[config.mk]
export PLATFORM = asap7
export DESIGN_NAME = dec38_scan_ctrl
export DESIGN_NICKNAME = d
export VERILOG_FILES = /design/src/rtl/dec38_scan_pkg.sv /design/src/rtl/dec38_next_slot.sv /design/src/rtl/dec38_scan_ctrl.sv
export SDC_FILE = /design/constraint.sdc
export NUM_CORES = 1
export LEC_CHECK = 0
export ABC_AREA = 0
export BUFFER_PORTS_ARGS = -buffer_cell BUFx2_ASAP7_75t_R
export CAP_MARGIN = 0
export CORE_ASPECT_RATIO = 2
export CORE_UTILIZATION = 50
export CORNER = TC
export CTS_CLUSTER_DIAMETER = 25
export CTS_CLUSTER_SIZE = 16
export DETAILED_ROUTE_END_ITERATION = 12
export HOLD_SLACK_MARGIN = 5.0
export PLACE_DENSITY_LB_ADDON = 0.25
export SYNTH_ARGS = -nofsm -noshare
export SYNTH_HDL_FRONTEND = slang
export SYNTH_SLANG_ARGS = --single-unit
[constraint.sdc]
# times in ps, capacitances in fF
create_clock -name clk -period 438 [get_ports clk]
set_clock_uncertainty 5 [all_clocks]
set_input_delay 43.8 -clock clk [delete_from_list [all_inputs] [get_ports clk]]
set_output_delay 43.8 -clock clk [all_outputs]
set_load 2 [all_outputs]
[src/rtl/dec38_scan_pkg.sv]
// Shared definitions for the dec38 scan sequencer: state encoding and slot geometry.
package dec38_scan_pkg;

  // Number of decoder outputs being scanned and the width of a slot index.
  localparam int N_SLOTS = 8;
  localparam int SLOT_W  = 3;

  // Sequencer states. Encoding is fixed so the debug port is stable across builds.
  typedef enum logic [1:0] {
    ST_IDLE  = 2'd0,
    ST_BLANK = 2'd1,
    ST_DRIVE = 2'd2
  } state_t;

endpackage : dec38_scan_pkg

[src/rtl/dec38_next_slot.sv]
// Wrap-around priority search: finds the first set mask bit strictly above
// cur, wrapping through bit 0 and ending at cur itself.
module dec38_next_slot
  import dec38_scan_pkg::*;
(
  input  logic [N_SLOTS-1:0] mask,
  input  logic [SLOT_W-1:0]  cur,
  output logic [SLOT_W-1:0]  nxt,
  output logic               wrap,
  output logic               none
);

  logic              w_found;
  logic [SLOT_W-1:0] w_idx;

  // Walk the eight candidates in scan order (cur+1 ... cur+8 modulo 8) and keep the first hit.
  always_comb begin
    w_found = 1'b0;
    nxt     = cur;
    w_idx   = cur;
    for (int i = 1; i <= N_SLOTS; i++) begin
      w_idx = cur + SLOT_W'(i);
      if (!w_found && mask[w_idx]) begin
        w_found = 1'b1;
        nxt     = w_idx;
      end
    end
  end

  // An empty mask has no next slot; otherwise a result at or below cur means the scan wrapped.
  assign none = ~|mask;
  assign wrap = w_found && (nxt <= cur);

endmodule : dec38_next_slot

[src/rtl/dec38_scan_ctrl.sv]
// Scan sequencer driving a dec38 decoder: steps through the enabled slots in
// ascending order, blanking en for a fixed interval before every slot and
// holding each slot for a programmable dwell time.
//
// Handshake: start is a level request honoured only in IDLE (and only when
// mask has a set bit); stop is a level abort honoured in BLANK and DRIVE and
// beats every other event in the same cycle. There is no ready/ack; busy
// reports that a scan is in progress.
//
// BLANK_CYCLES must lie in 1..15 (the blank counter is 4 bits wide).
module dec38_scan_ctrl
  import dec38_scan_pkg::*;
#(
  parameter int DWELL_W      = 8,
  parameter int BLANK_CYCLES = 2
) (
  input  logic               clk,
  input  logic               rst_n,
  input  logic               start,
  input  logic               stop,
  input  logic [DWELL_W-1:0] dwell,
  input  logic [N_SLOTS-1:0] mask,
  output logic [SLOT_W-1:0]  a,
  output logic               en,
  output logic               busy,
  output logic               frame_done,
  output logic [1:0]         o_dbg_state
);

  localparam logic [3:0] BLANK_INIT = 4'(BLANK_CYCLES - 1);

  state_t             r_state;
  logic [SLOT_W-1:0]  r_a;
  logic               r_en;
  logic               r_busy;
  logic               r_frame_done;
  logic [3:0]         r_blank_cnt;
  logic [DWELL_W-1:0] r_dwell_cnt;

  logic [SLOT_W-1:0]  w_cur;
  logic [SLOT_W-1:0]  w_nxt;
  logic               w_wrap;
  logic               w_none;

  // In IDLE, searching from slot 7 yields the lowest set bit, so one search
  // unit serves both the first slot of a scan and the slot-to-slot step.
  assign w_cur = (r_state == ST_IDLE) ? SLOT_W'(N_SLOTS - 1) : r_a;

  dec38_next_slot u_next_slot (
    .mask (mask),
    .cur  (w_cur),
    .nxt  (w_nxt),
    .wrap (w_wrap),
    .none (w_none)
  );

  // Sequencer FSM with its blank and dwell counters; every output is a register.
  always_ff @(posedge clk or negedge rst_n) begin
    if (!rst_n) begin
      r_state      <= ST_IDLE;
      r_a          <= '0;
      r_en         <= 1'b0;
      r_busy       <= 1'b0;
      r_frame_done <= 1'b0;
      r_blank_cnt  <= '0;
      r_dwell_cnt  <= '0;
    end else begin
      r_frame_done <= 1'b0;
      case (r_state)
        ST_IDLE: begin
          if (start && !stop && !w_none) begin
            r_state     <= ST_BLANK;
            r_a         <= w_nxt;
            r_blank_cnt <= BLANK_INIT;
            r_busy      <= 1'b1;
            r_en        <= 1'b0;
          end
        end
        ST_BLANK: begin
          if (stop) begin
            r_state <= ST_IDLE;
            r_en    <= 1'b0;
            r_busy  <= 1'b0;
          end else if (r_blank_cnt == 4'd0) begin
            r_state     <= ST_DRIVE;
            r_en        <= 1'b1;
            r_dwell_cnt <= dwell;
          end else begin
            r_blank_cnt <= r_blank_cnt - 4'd1;
          end
        end
        ST_DRIVE: begin
          if (stop) begin
            r_state <= ST_IDLE;
            r_en    <= 1'b0;
            r_busy  <= 1'b0;
          end else if (r_dwell_cnt == '0) begin
            // Last driven cycle: mask is sampled here to pick the next slot.
            r_en <= 1'b0;
            if (w_none) begin
              r_state <= ST_IDLE;
              r_busy  <= 1'b0;
            end else begin
              r_state      <= ST_BLANK;
              r_a          <= w_nxt;
              r_blank_cnt  <= BLANK_INIT;
              r_frame_done <= w_wrap;
            end
          end else begin
            r_dwell_cnt <= r_dwell_cnt - DWELL_W'(1);
          end
        end
        default: begin
          r_state <= ST_IDLE;
          r_en    <= 1'b0;
          r_busy  <= 1'b0;
        end
      endcase
    end
  end

  assign a           = r_a;
  assign en          = r_en;
  assign busy        = r_busy;
  assign frame_done  = r_frame_done;
  assign o_dbg_state = r_state;

endmodule : dec38_scan_ctrl

==> metrics, run 1 <==
num rows=40; Mapped Avg Cell Area=around 0.12 µm²; CTS tree=done; clock power share=0.051; Worst path slowest cell=DFFASRHQNx1; DP HPWL=a little under 600 µm; Reg power frac=0.174; Least-Margin Pin Slew=86.7 ps; via count=2591; P_leak=0.0286 µW; crit share post-route=0.987; remaining antenna violation count=0; # diodes=0; Nets=336; family with the most delay on the worst path=simple AND/OR/NAND/NOR gates; CP Class=flip-flop to flip-flop; prevailing post-synth register cell=DFFASRHQNx1; switching pwr=~270 µW; routed wire length=724 µm; M3 wire len=452 µm; startpoint types=flip-flop; most frequent cells in the layout=29 x NAND2x1, 29 x BUFx2, 27 x BUFx3; Setup TNS=0 ps; Worst slew margin=0.729; Port Buffers=27; CP endpoint kind=flip-flop; first drt pass iteration count=3; Congestion Overflow GR=0; crit path time final=432 ps; Final Hold Viols=0; DRT M2 WL=207 µm; Setup Viol. Count Final=0; WL per Instance=1.83 µm; Final GP Congestion=approximately 0.55; Layout area overhead=22.8%; CP max stage delay=87 ps; Die W=7.52 µm; Pint=326 µW; Worst Path Buf+Inv=0; drc violations=0; largest net degree at the start of global routing=20; critical path arrival=476 ps; Ys Warns=1; Comb pwr share=0.775; M4 routed WL=around 40 µm; share of layout cells above drive strength 1=0.406; H-Tree Depth=1; Starting Density=0.517; Synth Cell Area=30.4 µm²; first-pass GRT wire length=1140 µm; Hold WC Path Type=input port to asynchronous set/reset pin; Core ar.=a little under 60 µm²; Root Driver=BUFx4; die area=98.0 µm²; Async SR Flop Fraction=1.00; Sw Ratio=0.451; # IOs=28; Synth area leader=DFFASRHQNx1; worst hold slack=7.58 ps; DRT iter0 DRCs=75; Synth cell types=39; Num Clock Sinks=19; Die Ht=13.0 µm; CTS Buffer Depth=2; Pwr Density=around 16000 mW/mm²; worst-path fanout max=8; Yosys top cell area share=0.237; Num CTS Buffers=3; worst path required time=between 400 and 500 ps; largest cells by area after synthesis=DFFASRHQNx1 24%, NAND2x1 8.0%, OA21x2 5.7%; uppermost layer routed=M5; Worst-Skew Late Latency=52 ps; Tot GR Track Use=0.0908; via/cell ratio=about 6.6; RSZ-0062 raised after global routing=yes; sequential share of the synthesized area=0.237; clock-pin slew on the worst setup and hold paths=20 ps; Yosys reg bits=19; max-cap violations=0; outcome=complete, no violations; post-synthesis instance total=around 250; VDD IR-drop max=7.47 mV; Final Max Slew Viols=0; vias in the first global route=2434; critical path cell sequence=AND2x4 > OR4x1 > OA211x2 > AOI22x1 > AND4x2 > AND2x4 > NAND2x1 > OA211x2 > OA33x2 > MAJx2 > AND4x2; fmax=2310 MHz
[cell usage after synthesis, drive strengths merged, types with 2 or more instances]
library cell,number
OAI22,2
AO22,4
OR4,7
AND3,16
OR3,17
XNOR2,7
OAI21,10
AO32,4
OA211,7
AOI22,7
NOR2,6
AOI21,6
INV,16
AO21,19
AND2,18
AO221,6
OA21,17
DFFASRHQN,19
NAND2,29
BUF,15
AND4,6
OR2,3
[cells by family (layout without fill, tap and decap cells)]
kind of cell	after synthesis	in the layout	share of synthesized area
flip-flops	19	19	0.237
other	1	19	0.00144
buffers and inverters	31	79	0.0785
adder cells (fa/ha/maj)	1	1	0.00431
XOR/XNOR	8	8	0.0426
AO/OA/AOI/OAI	85	85	0.322
AND/OR/NAND/NOR	103	104	0.315
[state kept, by name, summed over array words and instances (netlist names)]
name         cells
en               1
r_dwell_cnt      8
o_dbg_state      1
r_blank_cnt      4
frame_done       1
a                3
busy             1
[layout make-up]
class	count	area [µm²]
fill	335	21.5
multi-input combinational	198	20.9
sequential	19	7.20
timing repair buffer	59	4.99
tap	80	2.33
tie	19	0.831
inverter	16	0.758
clock buffer	4	0.379
[final timing paths]
| check | slack (ps) | start | cells past startpoint | end |
|---|---|---|---|---|
| worst max register to register | 6 | o_dbg_state[0] | 11 | frame_done |
| worst min-delay path | 8 | rst_n | 2 | r_blank_cnt[2] |
| min in group clk | 8 | dwell[5] | 3 | r_dwell_cnt[5] |
| worst max-delay path | 6 | o_dbg_state[0] | 11 | frame_done |
| worst min register to register | 53 | busy | 1 | busy |
| max in group asynchronous | 396 | rst_n | 2 | busy |
[metrics by stage]
step                power, µW  cells  cell area, µm²  utilization  setup WS, ps
floorplan                 469    266            31.2            -          13.2
global placement          541    382            36.1        0.613          5.01
detailed placement        542    382            36.1        0.613          4.64
CTS                       574    387            36.6        0.621          2.49
global route              616    395            37.4        0.635         -3.93
finish                    595    395            37.4        0.635          5.71
[power groups by stage]
stage,clock (µW),combinational [µW],sequential [µW]
after floorplan,0,369,100
after global placement,0,436,105
after detailed placement,0,437,105
after CTS,30.9,439,104
after global routing,32.5,479,105
final,30.3,461,103
[routing by layer]
| layer | GRT usage | vias to the layer above |
|---|---|---|
| M2 | 0.148 | 1427 |
| M7 | 0 | - |
| M6 | 0 | 0 |
| M1 | - | 1016 |
| M5 | 0.0311 | 0 |
| M3 | 0.236 | 125 |
| M4 | 0.0141 | 23 |
[repair_timing]
item | CTS | global route
setup buffers | 0 | 7
endpoints found under the setup margin | 0 | 1
hold buffers | 1 | 0
hold endpoints to repair | 19 | 0
resized for setup | 0 | 3
(Power assumes the default switching activity.)
==> inputs of run 2 (changes only) <==
--- a/config.mk
+++ b/config.mk
@@ -11,11 +11,13 @@
 export CORE_ASPECT_RATIO = 2
 export CORE_UTILIZATION = 50
 export CORNER = TC
+export CTS_BUF_LIST = BUFx4_ASAP7_75t_R BUFx8_ASAP7_75t_R
 export CTS_CLUSTER_DIAMETER = 25
 export CTS_CLUSTER_SIZE = 16
 export DETAILED_ROUTE_END_ITERATION = 12
 export HOLD_SLACK_MARGIN = 5.0
 export PLACE_DENSITY_LB_ADDON = 0.25
+export RECOVER_POWER = 100
 export SYNTH_ARGS = -nofsm -noshare
 export SYNTH_HDL_FRONTEND = slang
 export SYNTH_SLANG_ARGS = --single-unit
==> run 2 against run 1 <==
Total power grew 0.24%. Highest routed layer unchanged. Fmax is the same. Critical endpoint unchanged. Non-clock buffer count is the same.
==> metrics, run 2 (synthesis results as in run 1) <==
Reg2Reg Depth=11 (unchanged); Worst slew margin=0.729 (unchanged); Worst path slowest cell=DFFASRHQNx1; vias in the first global route=2434 (unchanged); first-pass GRT wire length=1140 µm (unchanged); Hold WC Path Type=input port to asynchronous set/reset pin; crit share post-route=0.987 (about the same); Final GP Congestion=0.553 (unchanged); worst-path fanout max=8 (unchanged); Num CTS Buffers=3 (unchanged); outcome=complete, no violations; clock-pin slew on the worst setup and hold paths=20 ps (about the same); CP max stage delay=87 ps (about the same); Nets=336 (unchanged); DP HPWL=590 µm (unchanged); worst reg-to-reg setup slack=6 ps (about the same); Tot GR Track Use=0.0908 (unchanged); Congestion Overflow GR=0 (unchanged); Setup Viol. Count Final=0 (unchanged); Final Util=0.635 (about the same); routed wire length=724 µm (unchanged); P_leak=0.0286 µW (about the same); fmax=2310 MHz (unchanged); Die Ht=13.0 µm (unchanged); Biggest register=r_dwell_cnt; first drt pass iteration count=3 (unchanged); most common cell after layout, fill and taps aside=NAND2x1; DRT iter0 DRCs=75 (unchanged); FF+latch area=7.20 µm² (unchanged); # fillers=333 (-0.60%); crit path time final=432 ps (-0.000950 ps); Place WS=4.64 ps (unchanged); H-Tree Depth=1 (unchanged); worst path required time=481 ps (about the same); CP endpoint kind=flip-flop; VDD IR-drop max=7.48 mV (about the same); largest net degree at the start of global routing=20 (unchanged); # IOs=28 (unchanged); num rows=40 (unchanged); reg2reg end=frame_done; Setup TNS=0 ps (unchanged); CP Class=flip-flop to flip-flop; CTS tree=done; max-cap violations=0 (unchanged); drc violations=0 (unchanged); Core ar.=58.9 µm² (unchanged); # diodes=0 (unchanged); Root Driver=BUFx4; Starting Density=0.517 (unchanged); remaining antenna violation count=0 (unchanged); Worst Path Buf+Inv=0 (unchanged); most frequent cells in the layout=29 x NAND2x1, 28 x BUFx2, 27 x BUFx3; share of layout cells above drive strength 1=0.403 (-0.00317); RR Startpoint=o_dbg_state[0]; Final Hold Viols=0 (unchanged); critical path cell sequence=AND2x4 > OR4x1 > OA211x2 > AOI22x1 > AND4x2 > AND2x4 > NAND2x1 > OA211x2 > OA33x2 > MAJx2 > AND4x2; final setup margin=5.71 ps (+0.000950 ps); Final Max Slew Viols=0 (unchanged); WL per Instance=1.83 µm (unchanged); Pwr Total=596 µW (+0.24%); family with the most delay on the worst path=simple AND/OR/NAND/NOR gates; Multi-input gate area=20.9 µm² (unchanged); max reg flops=8 (unchanged); Die W=7.52 µm (unchanged); critical path arrival=476 ps (about the same); CTS Buffer Depth=2 (unchanged); RSZ-0062 raised after global routing=yes; Least-Margin Pin Slew=86.7 ps (unchanged); Pwr Density=15900 mW/mm² (+0.20%); via/cell ratio=6.56 (unchanged); Port Buffers=27 (unchanged); via count=2591 (unchanged); Worst-Skew Late Latency=52 ps (about the same); startpoint types=flip-flop; Num Clock Sinks=19 (unchanged); die area=98.0 µm² (unchanged); Layout area overhead=22.9% (about the same)
run 2: changes by cell type in the layout (fill, tap and decap cells not counted):
cell / change
INVx2: -1
INVx1: +1
BUFx2: -1
BUFx4: +1
run 2: how the worst max path moves through the flow:
stage	from	endpoint	slack [ps]	depth (start not counted)
2_1_floorplan	a[1]	frame_done	13	12
3_3_place_gp	en	frame_done	5	12
3_5_place_dp	en	frame_done	5	12
4_1_cts	en	frame_done	2	12
5_1_grt	o_dbg_state[0]	frame_done	-4	11
6_report	o_dbg_state[0]	frame_done	6	11
run 2: layout make-up:
cell class | instances | area share
clock buffer | 4 | 0.0109
inverter | 16 | 0.0199
multi-input combinational | 198 | 0.559
sequential | 19 | 0.193
tap | 80 | 0.0624
tie | 19 | 0.0222
timing repair buffer | 59 | 0.133
run 2: per-layer routing:
layer  GRT usage  wire length [µm]  share of wire  vias to the layer above
M1             -                 -              -                     1016
M2         0.148               207           0.29                     1427
M3         0.236               452           0.62                      125
M4        0.0141                40          0.055                       23
M5        0.0311                23          0.032                        0
M6             0                 0              0                        0
M7             0                 0              0                        -
run 2: report_power, final:
group | switching [µW] | internal (µW)
clock network | 15.6 | 16.4
registers | 24.9 | 78.1
logic | 228 | 233
run 2: through the flow:
step	hold WS, ps	instances	area (µm²)
floorplan	17.6	266	31.2
global placement	52.8	382	36.1
detailed placement	52.7	382	36.1
CTS	6.81	387	36.6
global route	5.77	395	37.4
finish	7.58	395	37.4
run 2: timing repair:
action	CTS	global route
gates resized for setup	0	3
endpoints found under the hold margin	19	0
hold buffers	1	0
setup buffers	0	7
setup endpoints to repair	0	1
